$ cat config.mk
export PLATFORM = asap7
export DESIGN_NAME = sync_fifo
export DESIGN_NICKNAME = d
export VERILOG_FILES = /design/src/rtl/uart_host_model_sync_fifo.sv
export SDC_FILE = /design/constraint.sdc
export NUM_CORES = 1
export LEC_CHECK = 0
export BUFFER_PORTS_ARGS = -buffer_cell BUFx4_ASAP7_75t_R
export CAP_MARGIN = 20
export CORE_ASPECT_RATIO = 0.9
export CORE_MARGIN = 1
export CORE_UTILIZATION = 55
export CORNER = TC
export CTS_CLUSTER_SIZE = 24
export DETAILED_ROUTE_END_ITERATION = 6
export PLACE_DENSITY = 0.8
export SLEW_MARGIN = 30
export SYNTH_ARGS = -nofsm -noshare
export SYNTH_HDL_FRONTEND = slang
export SYNTH_SLANG_ARGS = --single-unit
$ cat constraint.sdc
# times in ps, capacitances in fF
create_clock -name clk -period 465 [get_ports clk]
set_input_delay 93 -clock clk [delete_from_list [all_inputs] [get_ports clk]]
set_output_delay 93 -clock clk [all_outputs]
set_load 1 [all_outputs]
$ cat src/rtl/uart_host_model_sync_fifo.sv
// First-word-fall-through FIFO with exact occupancy count.
// Pointers carry an extra MSB to tell full from empty.
module sync_fifo #(
  parameter  int W     = 8,
  parameter  int DEPTH = 4,
  localparam int AW    = $clog2(DEPTH)
) (
  input  logic         clk,
  input  logic         rstn,
  input  logic         push,
  input  logic [W-1:0] din,
  input  logic         pop,
  output logic [W-1:0] dout,
  output logic         empty,
  output logic         full,
  output logic [AW:0]  count
);

  logic [W-1:0] mem [DEPTH];
  logic [AW:0]  wptr;
  logic [AW:0]  rptr;
  logic         pop_ok;
  logic         push_ok;

  assign count = wptr - rptr;
  assign empty = (wptr == rptr);
  assign full  = (count == (AW+1)'(DEPTH));
  assign dout  = mem[rptr[AW-1:0]];

  // a pop in the same cycle frees the slot a full push needs
  assign pop_ok  = pop & ~empty;
  assign push_ok = push & (~full | pop_ok);

  always_ff @(posedge clk or negedge rstn) begin
    if (!rstn) begin
      wptr <= '0;
      rptr <= '0;
      for (int i = 0; i < DEPTH; i++)
        mem[i] <= '0;
    end else begin
      if (push_ok) begin
        mem[wptr[AW-1:0]] <= din;
        wptr <= wptr + 1'b1;
      end
      if (pop_ok)
        rptr <= rptr + 1'b1;
    end
  end

endmodule

==> results.yml, run 1 <==
run_status:
  outcome: "finished, final reports clean"
critical_path:
  critical_path_class: "flop to output port"
  timing.critical_path.arrival_ps: 343
  crit_path_start: "wptr[1]$_DFFE_PN0P_"
  required_ps: 372
  rr_endpoint: "mem[22]$_DFFE_PN0P_"
  timing.reg2reg.worst_path_depth: 7
  cp_max_fo: 6
  regToRegStartpoint: "wptr[1]$_DFFE_PN0P_"
  rrSetupSlack_ps: 59
  worst_setup_path_start_kind: "flop"
  crit_path_end: "empty"
  critPathCaptureType: "output port"
yosys:
  synth.top_cell.area_share_pct: 44.7
  postSynth.topFlopCell: "DFFASRHQNx1_ASAP7_75t_R"
  synth.top_cells.by_count: "INVx1_ASAP7_75t_R (39), DFFASRHQNx1_ASAP7_75t_R (38), OR4x1_ASAP7_75t_R (26)"
  avgSynthCellArea_sq_um: 0.140
  yosys-top-cells-area: "DFFASRHQNx1_ASAP7_75t_R (45%), OR4x1_ASAP7_75t_R (8.2%), OA21x2_ASAP7_75t_R (7.6%)"
  ys_types: 28
  synth_area_leader: "DFFASRHQNx1_ASAP7_75t_R"
  postSynthRegisterBits: 38
  mappedNetlistArea_sq_um: 32.2
  seq_area_frac_synth_pct: 44.7
  ys.warnings.count: 1
  syn-instance-count: 230
  async_flop_share_pct: 100
  synthMostInstantiatedCell: "INVx1_ASAP7_75t_R"
finish:
  post_route_cells_drive_above_1_share_pct: 31.5
  insertedDiodeCount: 0
  finalNonFillerCells: 341
  num-fill-cells: 309
  flow.area_growth_from_synthesis_pct: 16.7
  fin_nets: 301
  finalCoreUtilization_pct: 67.0
timing:
  final-setup-viol-count: 0
  worst_clock_skew_ps: 6.12
  timing_worst_slew_pin_value_ps: 106
  final-max-slew-violation-count: 0
  rsz0062_at_grt: "no"
  post-route-period-util_pct: 93.8
  slew-limit-headroom_pct: 67.0
  clock.fmax_mhz: 2290
  fin_tns_setup_ps: 0
  min_period_ps: 436
  final_hold_viol_count: 0
power_and_ir_drop:
  total_power_mw: 0.665
  peakVddDrop_mv: 4.62
  power_density_nw_per_um2: 17700
  power.leakage_nw: 23.9
detailed_routing:
  violation_count_after_the_first_detailed_routing_iteration: 60
  drt_first_pass_iters: 4
  drt.antenna.violating_nets: 0
  avgViaCountPerCell: 6.69
  wirelength_m2_um: 226
  route.vias.total: 2281
  dr_wl_m3_um: 298
  routedWlPerCell_um: 1.79
  m4_wirelength_um: 64
  wirelength_routed_um: 610
  drt_drc_violations_left: 0
cts:
  htree_num_levels: 2
  cts_sinks: 38
  clock_latency_reported_for_the_late_side_of_the_worst_skew_pair_ps: 55
  tritoncts.num_buffers: 5
  cts_setup_buffers: 0
  clock-root-buffer: "BUFx2_ASAP7_75t_R"
  tritoncts: "built"
  cts.hold.buffers_added: 0
  clk_transition_reported_paths_ps: 40
  cts-resized-gates: 0
  max-clock-path-buffers: 2
die:
  core_area_sq_um: 56.1
  y_dimension_of_the_die_um: 9.26
  effective_utilization_at_floorplan_pct: 57.5
  placement_rows: 26
  die-width_um: 10.1
  floorplan.io_pins: 25
  die_area_sq_um: 93.3
global_route:
  grt_pass1_vias: 2081
  wire_length_of_the_first_global_routing_pass_um: 993
  grtUsageTotal_pct: 8.35
  grt_start_max_net_pins: 39
  grt_remaining_overflow: 0
place:
  globalplace.congestion: 0.560
  dp_hpwl_um: 446
  dpl.cell_count: 333
  io_buffers: 24
flow_run:
  max_cap_viol_count: 0
hold_path:
  worst_hold_path_type: "primary input to asynchronous set/reset pin"
## how the worst min path moves through the flow
stage | from | to | slack [ps] | depth (start not counted)
final | rstn | mem[6]$_DFFE_PN0P_ | 47 | 1
after global placement | wptr[1]$_DFFE_PN0P_ | wptr[1]$_DFFE_PN0P_ | 71 | 1
after floorplan | wptr[1]$_DFFE_PN0P_ | wptr[1]$_DFFE_PN0P_ | 69 | 1
after CTS | rstn | mem[6]$_DFFE_PN0P_ | 48 | 1
after detailed placement | mem[0]$_DFFE_PN0P_ | mem[0]$_DFFE_PN0P_ | 71 | 2
after global routing | rstn | mem[6]$_DFFE_PN0P_ | 46 | 1
## flip-flops by register name (all words and copies together) (netlist names)
name,flops
wptr,3
mem,32
rptr,3
## cell usage in the layout, fill, tap and decap left out
master                   Yosys  final
INVx5_ASAP7_75t_R            0      1
TIEHIx1_ASAP7_75t_R          1     38
AO21x1_ASAP7_75t_R          16     16
INVx3_ASAP7_75t_R            0      2
NOR3x1_ASAP7_75t_R           1      1
DFFASRHQNx1_ASAP7_75t_R     38     38
XOR2x2_ASAP7_75t_R           3      3
BUFx4_ASAP7_75t_R            0     24
OA21x2_ASAP7_75t_R          24     24
OR3x1_ASAP7_75t_R            4      4
BUFx2_ASAP7_75t_R           12      5
FAx1_ASAP7_75t_R             1      1
OR4x1_ASAP7_75t_R           26     26
AND3x1_ASAP7_75t_R           3      3
OR5x1_ASAP7_75t_R            2      2
NAND2x1_ASAP7_75t_R          9      9
AO21x2_ASAP7_75t_R           8      8
XNOR2x1_ASAP7_75t_R          3      3
AND4x2_ASAP7_75t_R           1      1
BUFx3_ASAP7_75t_R            2      6
INVx4_ASAP7_75t_R            1      1
OA211x2_ASAP7_75t_R          8      8
XNOR2x2_ASAP7_75t_R          3      3
NOR2x1_ASAP7_75t_R           8      8
INVx1_ASAP7_75t_R           39     39
OAI21x1_ASAP7_75t_R          1      1
AND2x2_ASAP7_75t_R           1      1
AND3x2_ASAP7_75t_R           1      1
AND5x2_ASAP7_75t_R           3      3
AND4x1_ASAP7_75t_R           9      9
## area by class of cell
class	count	area [sq um]	area share [%]
flip-flops and latches	38	14.4	38.3
clock inverters	3	0.248	0.659
well taps	52	1.52	4.03
tie cells	38	1.66	4.42
clock buffers	5	0.365	0.969
inverters	40	1.79	4.77
repair buffers	30	2.97	7.91
multi-input cells	135	14.7	39.0
## per-stage QoR
step	worst slack [ps]	cell area [sq um]	hold WS, ps
after floorplan	70.8	33.9	69.1
after global routing	15.0	37.6	45.5
final	28.9	37.6	47.0
after CTS	29.5	37.6	47.6
after global placement	79.0	37.0	71.3
after detailed placement	72.8	37.0	71.4
## layer usage
layer	vias up	share of wire [%]	global-route usage, %
M7	-	0	0
M1	864	-	-
M6	0	0	0
M3	157	49	15.9
M5	0	3.3	2.34
M2	1231	37	20.5
M4	29	10	2.17
## kinds of logic (layout without fill, tap and decap cells)
| kind of cell | after synthesis | count (layout) | share of synthesized area [%] |
|---|---|---|---|
| AOI/OAI and AO/OA | 57 | 57 | 17.7 |
| adders and majority gates | 1 | 1 | 0.633 |
| other | 1 | 38 | 0.136 |
| and+or+nand+nor | 68 | 68 | 22.5 |
| DFF | 38 | 38 | 44.7 |
| buffers and inverters | 56 | 78 | 9.72 |
| xor gates and xnor gates | 9 | 9 | 4.61 |
## worst max-delay path, cell delays in order (launching register included)
cell	delay, ps
DFFASRHQNx1_ASAP7_75t_R	88
INVx1_ASAP7_75t_R	39
FAx1_ASAP7_75t_R	63
BUFx3_ASAP7_75t_R	29
AND3x1_ASAP7_75t_R	36
BUFx4_ASAP7_75t_R	31
## where the power goes
part           internal (mW)  leakage (nW)  switching [mW]
combinational          0.223          16.4           0.193
sequential             0.170          6.94          0.0297
clock                 0.0142         0.622          0.0350
Power figures use the tool's default switching activity.
==> run 2: changes to the inputs <==
--- a/constraint.sdc
+++ b/constraint.sdc
@@ -4,2 +4,2 @@
 set_output_delay 93 -clock clk [all_outputs]
-set_load 1 [all_outputs]
+set_load 10 [all_outputs]
==> run 2 against run 1 <==
  * Cell area is 0.35% higher
  * Worst setup slack got worse by 7.3 ps
  * Register-to-register slack about the same
  * Cell count is 0.29% lower
  * Maximum frequency decreased by 1.7%
==> results.yml, run 2 (synthesis gave the netlist of run 1 again) <==
run_status:
  outcome: "finished, final reports clean"
place:
  postPlaceCellArea_sq_um: 36.9
  dp_hpwl_um: 449
  globalplace.congestion: 0.559
  io_buffers: 24
timing:
  post-route-period-util_pct: 95.4
  slew-limit-headroom_pct: 65.8
  rsz0062_at_grt: "no"
  clock.fmax_mhz: 2260
  final-setup-viol-count: 0
  worst_clock_skew_ps: 5.02
  min_period_ps: 443
  final-max-slew-violation-count: 0
  fin_worst_hold_slack_ps: 47.3
  fin_tns_setup_ps: 0
  final_hold_viol_count: 0
  timing_worst_slew_pin_value_ps: 109
critical_path:
  worstPathCellList: "INVx1, FAx1, BUFx3, AND3x1, BUFx4"
  required_ps: 372
  slowest_cell_on_the_critical_path: "DFFASRHQNx1_ASAP7_75t_R"
  critical_path_s_largest_stage_delay_ps: 87
  worst_setup_path_start_kind: "flop"
  timing.critical_path.arrival_ps: 350
  cp_max_fo: 6
  critical_path_class: "flop to output port"
  critPathCaptureType: "output port"
detailed_routing:
  routedWlPerCell_um: 1.84
  wirelength_routed_um: 625
  drt_drc_violations_left: 0
  drt_first_pass_iters: 3
  drt.antenna.violating_nets: 0
  violation_count_after_the_first_detailed_routing_iteration: 27
  avgViaCountPerCell: 6.81
  route.vias.total: 2317
cts:
  clock_latency_reported_for_the_late_side_of_the_worst_skew_pair_ps: 53
  cts-resized-gates: 0
  cts_setup_buffers: 0
  clk_transition_reported_paths_ps: 35
  clock-root-buffer: "BUFx2_ASAP7_75t_R"
  max-clock-path-buffers: 2
  tritoncts.num_buffers: 5
  tritoncts: "built"
  cts_sinks: 38
  cts.hold.buffers_added: 0
  htree_num_levels: 2
global_route:
  grt_remaining_overflow: 0
  grt_start_max_net_pins: 39
  grt_pass1_vias: 2028
  grtUsageTotal_pct: 8.37
  wire_length_of_the_first_global_routing_pass_um: 987
die:
  floorplan.io_pins: 25
  die-width_um: 10.1
  y_dimension_of_the_die_um: 9.26
  effective_utilization_at_floorplan_pct: 57.5
  placement_rows: 26
  core_area_sq_um: 56.1
  die_area_sq_um: 93.3
finish:
  largestRegisters: "mem x32, rptr x3, wptr x3"
  post_route_cells_drive_above_1_share_pct: 31.3
  registers.top_by_ff_count: "mem"
  num-fill-cells: 309
  insertedDiodeCount: 0
  fin_nets: 300
  mostFrequentLayoutCell: "INVx1_ASAP7_75t_R"
  layout_common_cells: "INVx1_ASAP7_75t_R (39), DFFASRHQNx1_ASAP7_75t_R (38), TIEHIx1_ASAP7_75t_R (38)"
  finalCoreUtilization_pct: 67.3
  largest_register_ffs: 32
  flow.area_growth_from_synthesis_pct: 17.1
  final_design_area_no_fill_sq_um: 37.7
flow_run:
  max_cap_viol_count: 0
hold_path:
  worst_hold_path_type: "primary input to asynchronous set/reset pin"
## run 2: cell count changes in the layout (fill, tap and decap cells not counted), sizes merged
| cell | delta |
|---|---|
| BUF | +1 |
| INV | -2 |
## run 2: worst paths after layout
check	startpoint	to	slack, ps	cells past startpoint
worst min register to register	mem[2]$_DFFE_PN0P_	mem[2]$_DFFE_PN0P_	70	2
worst max register to register	wptr[1]$_DFFE_PN0P_	mem[20]$_DFFE_PN0P_	60	7
min in group clk	mem[2]$_DFFE_PN0P_	mem[2]$_DFFE_PN0P_	70	2
worst min-delay path	rstn	mem[1]$_DFFE_PN0P_	47	1
worst max-delay path	wptr[1]$_DFFE_PN0P_	empty	22	5
max in group asynchronous	rstn	mem[15]$_DFFE_PN0P_	385	1
## run 2: per-stage QoR
step	instances	setup WS [ps]
5_1_grt	340	9.25
6_report	340	21.6
2_1_floorplan	267	20.3
3_3_place_gp	332	79.0
4_1_cts	340	20.5
3_5_place_dp	332	70.0
## run 2: worst max-delay path, delay by kind of cell (launching register included)
family | cells | cell delay, ps
fa+ha+maj | 1 | 65
buf+inv | 3 | 110
flops | 1 | 87
simple gates | 1 | 35
## run 2: cell type report
cell class / instances / area [sq um] / share of cell area, %
Sequential cell: 38 / 14.4 / 38.2
Tap cell: 52 / 1.52 / 4.02
Timing Repair Buffer: 29 / 2.89 / 7.65
Tie cell: 38 / 1.66 / 4.40
Inverter: 40 / 1.79 / 4.75
Clock buffer: 7 / 0.744 / 1.97
Clock inverter: 1 / 0.0875 / 0.232
Multi-Input combinational cell: 135 / 14.7 / 38.8
## run 2: per-layer routing
layer | wire [um] | up-vias | track usage (%)
M1 | - | 861 | -
M2 | 228 | 1254 | 19.9
M3 | 311 | 171 | 16.5
M4 | 61 | 31 | 1.72
M5 | 23 | 0 | 2.88
M6 | 0 | 0 | 0
M7 | 0 | - | 0
Power of run 2 is left out: the tool's default activity adds up to more than one toggle a clock period on the data nets, which glitch-free logic cannot reach.
==> run 3: changes to the inputs <==
Clock period 465 ps to 555 ps, I/O delays scaled along.
==> run 3 against run 2 <==
  * Global-route usage barely moved
  * Sequential share of layout area is 0.27 points higher
  * Utilization is 0.47 points lower
  * Critical endpoint unchanged
  * Clock skew is 1.2 ps higher
==> results.yml, run 3 (synthesis gave the netlist of run 1 again) <==
critical_path:
  timing.critical_path.arrival_ps: 381
  rr_endpoint: "mem[16]$_DFFE_PN0P_"
  required_ps: 444
  regToRegStartpoint: "wptr[1]$_DFFE_PN0P_"
  slowest_cell_on_the_critical_path: "FAx1_ASAP7_75t_R"
  rrSetupSlack_ps: 112
  critical_path_s_largest_stage_delay_ps: 101
  critPathCaptureType: "output port"
  cp_max_fo: 8
  timing.reg2reg.worst_path_depth: 6
  critical_path_class: "flop to output port"
  worst_setup_path_start_kind: "flop"
  worstPathCellList: "NAND2x1, FAx1, AND3x1, BUFx4"
timing:
  slew-limit-headroom_pct: 60.9
  final-max-slew-violation-count: 0
  fin_tns_setup_ps: 0
  timing_worst_slew_pin_value_ps: 125
  final-setup-viol-count: 0
  final_hold_viol_count: 0
  clock.fmax_mhz: 2030
  worst_clock_skew_ps: 6.18
  min_period_ps: 492
  rsz0062_at_grt: "no"
  post-route-period-util_pct: 88.6
place:
  io_buffers: 24
  dp_hpwl_um: 436
  globalplace.congestion: 0.545
cts:
  tritoncts.num_buffers: 5
  tritoncts: "built"
  cts_setup_buffers: 0
  cts_sinks: 38
  clk_transition_reported_paths_ps: 38
  htree_num_levels: 2
  clock-root-buffer: "BUFx2_ASAP7_75t_R"
  cts-resized-gates: 0
  cts.hold.buffers_added: 0
  clock_latency_reported_for_the_late_side_of_the_worst_skew_pair_ps: 55
  max-clock-path-buffers: 2
die:
  effective_utilization_at_floorplan_pct: 57.5
  y_dimension_of_the_die_um: 9.26
  floorplan.io_pins: 25
  die-width_um: 10.1
  die_area_sq_um: 93.3
  core_area_sq_um: 56.1
  placement_rows: 26
finish:
  largestRegisters: "mem x32, rptr x3, wptr x3"
  largest_register_ffs: 32
  flow.area_growth_from_synthesis_pct: 16.3
  post_route_cells_drive_above_1_share_pct: 30.8
  mostFrequentLayoutCell: "INVx1_ASAP7_75t_R"
  fin_nets: 298
  registers.top_by_ff_count: "mem"
  layout_common_cells: "INVx1_ASAP7_75t_R (39), DFFASRHQNx1_ASAP7_75t_R (38), TIEHIx1_ASAP7_75t_R (38)"
  insertedDiodeCount: 0
hold_path:
  worst_hold_path_type: "primary input to asynchronous set/reset pin"
detailed_routing:
  violation_count_after_the_first_detailed_routing_iteration: 70
  wirelength_routed_um: 616
  avgViaCountPerCell: 6.83
  drt.antenna.violating_nets: 0
  drt_first_pass_iters: 3
  route.vias.total: 2309
  routedWlPerCell_um: 1.82
  drt_drc_violations_left: 0
global_route:
  grtUsageTotal_pct: 8.34
  grt_start_max_net_pins: 39
  grt_pass1_vias: 2099
  grt_remaining_overflow: 0
  wire_length_of_the_first_global_routing_pass_um: 994
run_status:
  outcome: "finished, final reports clean"
flow_run:
  max_cap_viol_count: 0
-- run 3: worst max-delay path, delay by kind of cell, from the launching register on --
| kind | cells | cell delay [ps] |
|---|---|---|
| AND/OR/NAND/NOR | 2 | 83 |
| flip-flops | 1 | 99 |
| adder cells (fa/ha/maj) | 1 | 101 |
| buffers and inverters | 1 | 42 |
-- run 3: cell type report --
cell class | count | area (sq um)
fill | 318 | 18.6
multi-input combinational | 135 | 14.7
sequential | 38 | 14.4
timing repair buffer | 27 | 2.71
inverter | 40 | 1.79
tie | 38 | 1.66
tap | 52 | 1.52
clock buffer | 7 | 0.642
clock inverter | 1 | 0.102
-- run 3: layer usage --
layer | global-route usage [%] | vias up | part of all wire (%) | routed length (um)
M3 | 16.1 | 154 | 49 | 304
M4 | 2.25 | 27 | 11 | 68
M1 | - | 857 | - | -
M5 | 2.52 | 0 | 3.7 | 23
M6 | 0 | 0 | 0 | 0
M7 | 0 | - | 0 | 0
M2 | 20.1 | 1271 | 36 | 220
-- run 3: through the flow --
stage	std cells	instance area [sq um]	worst slack [ps]	utilization, %	hold slack [ps]
6_report	338	37.5	63.2	66.8	64.4
5_1_grt	338	37.5	48.3	66.8	62.9
4_1_cts	338	37.5	66.6	66.8	66.4
3_5_place_dp	330	36.7	127	65.5	71.9
3_3_place_gp	330	36.7	135	65.5	71.2
2_1_floorplan	267	33.9	110	-	69.1
-- run 3: worst max-delay path by stage --
stage                             start                   to  slack [ps]  cells past startpoint
CTS                 wptr[0]$_DFFE_PN0P_                empty          67                      4
finish              wptr[0]$_DFFE_PN0P_                empty          63                      4
global route        wptr[1]$_DFFE_PN0P_                empty          48                      4
global placement    wptr[1]$_DFFE_PN0P_  mem[22]$_DFFE_PN0P_         135                      6
floorplan           rptr[0]$_DFFE_PN0P_  wptr[1]$_DFFE_PN0P_         110                      8
detailed placement  wptr[0]$_DFFE_PN0P_  mem[16]$_DFFE_PN0P_         127                      6
Power of run 3 is left out for the same reason.
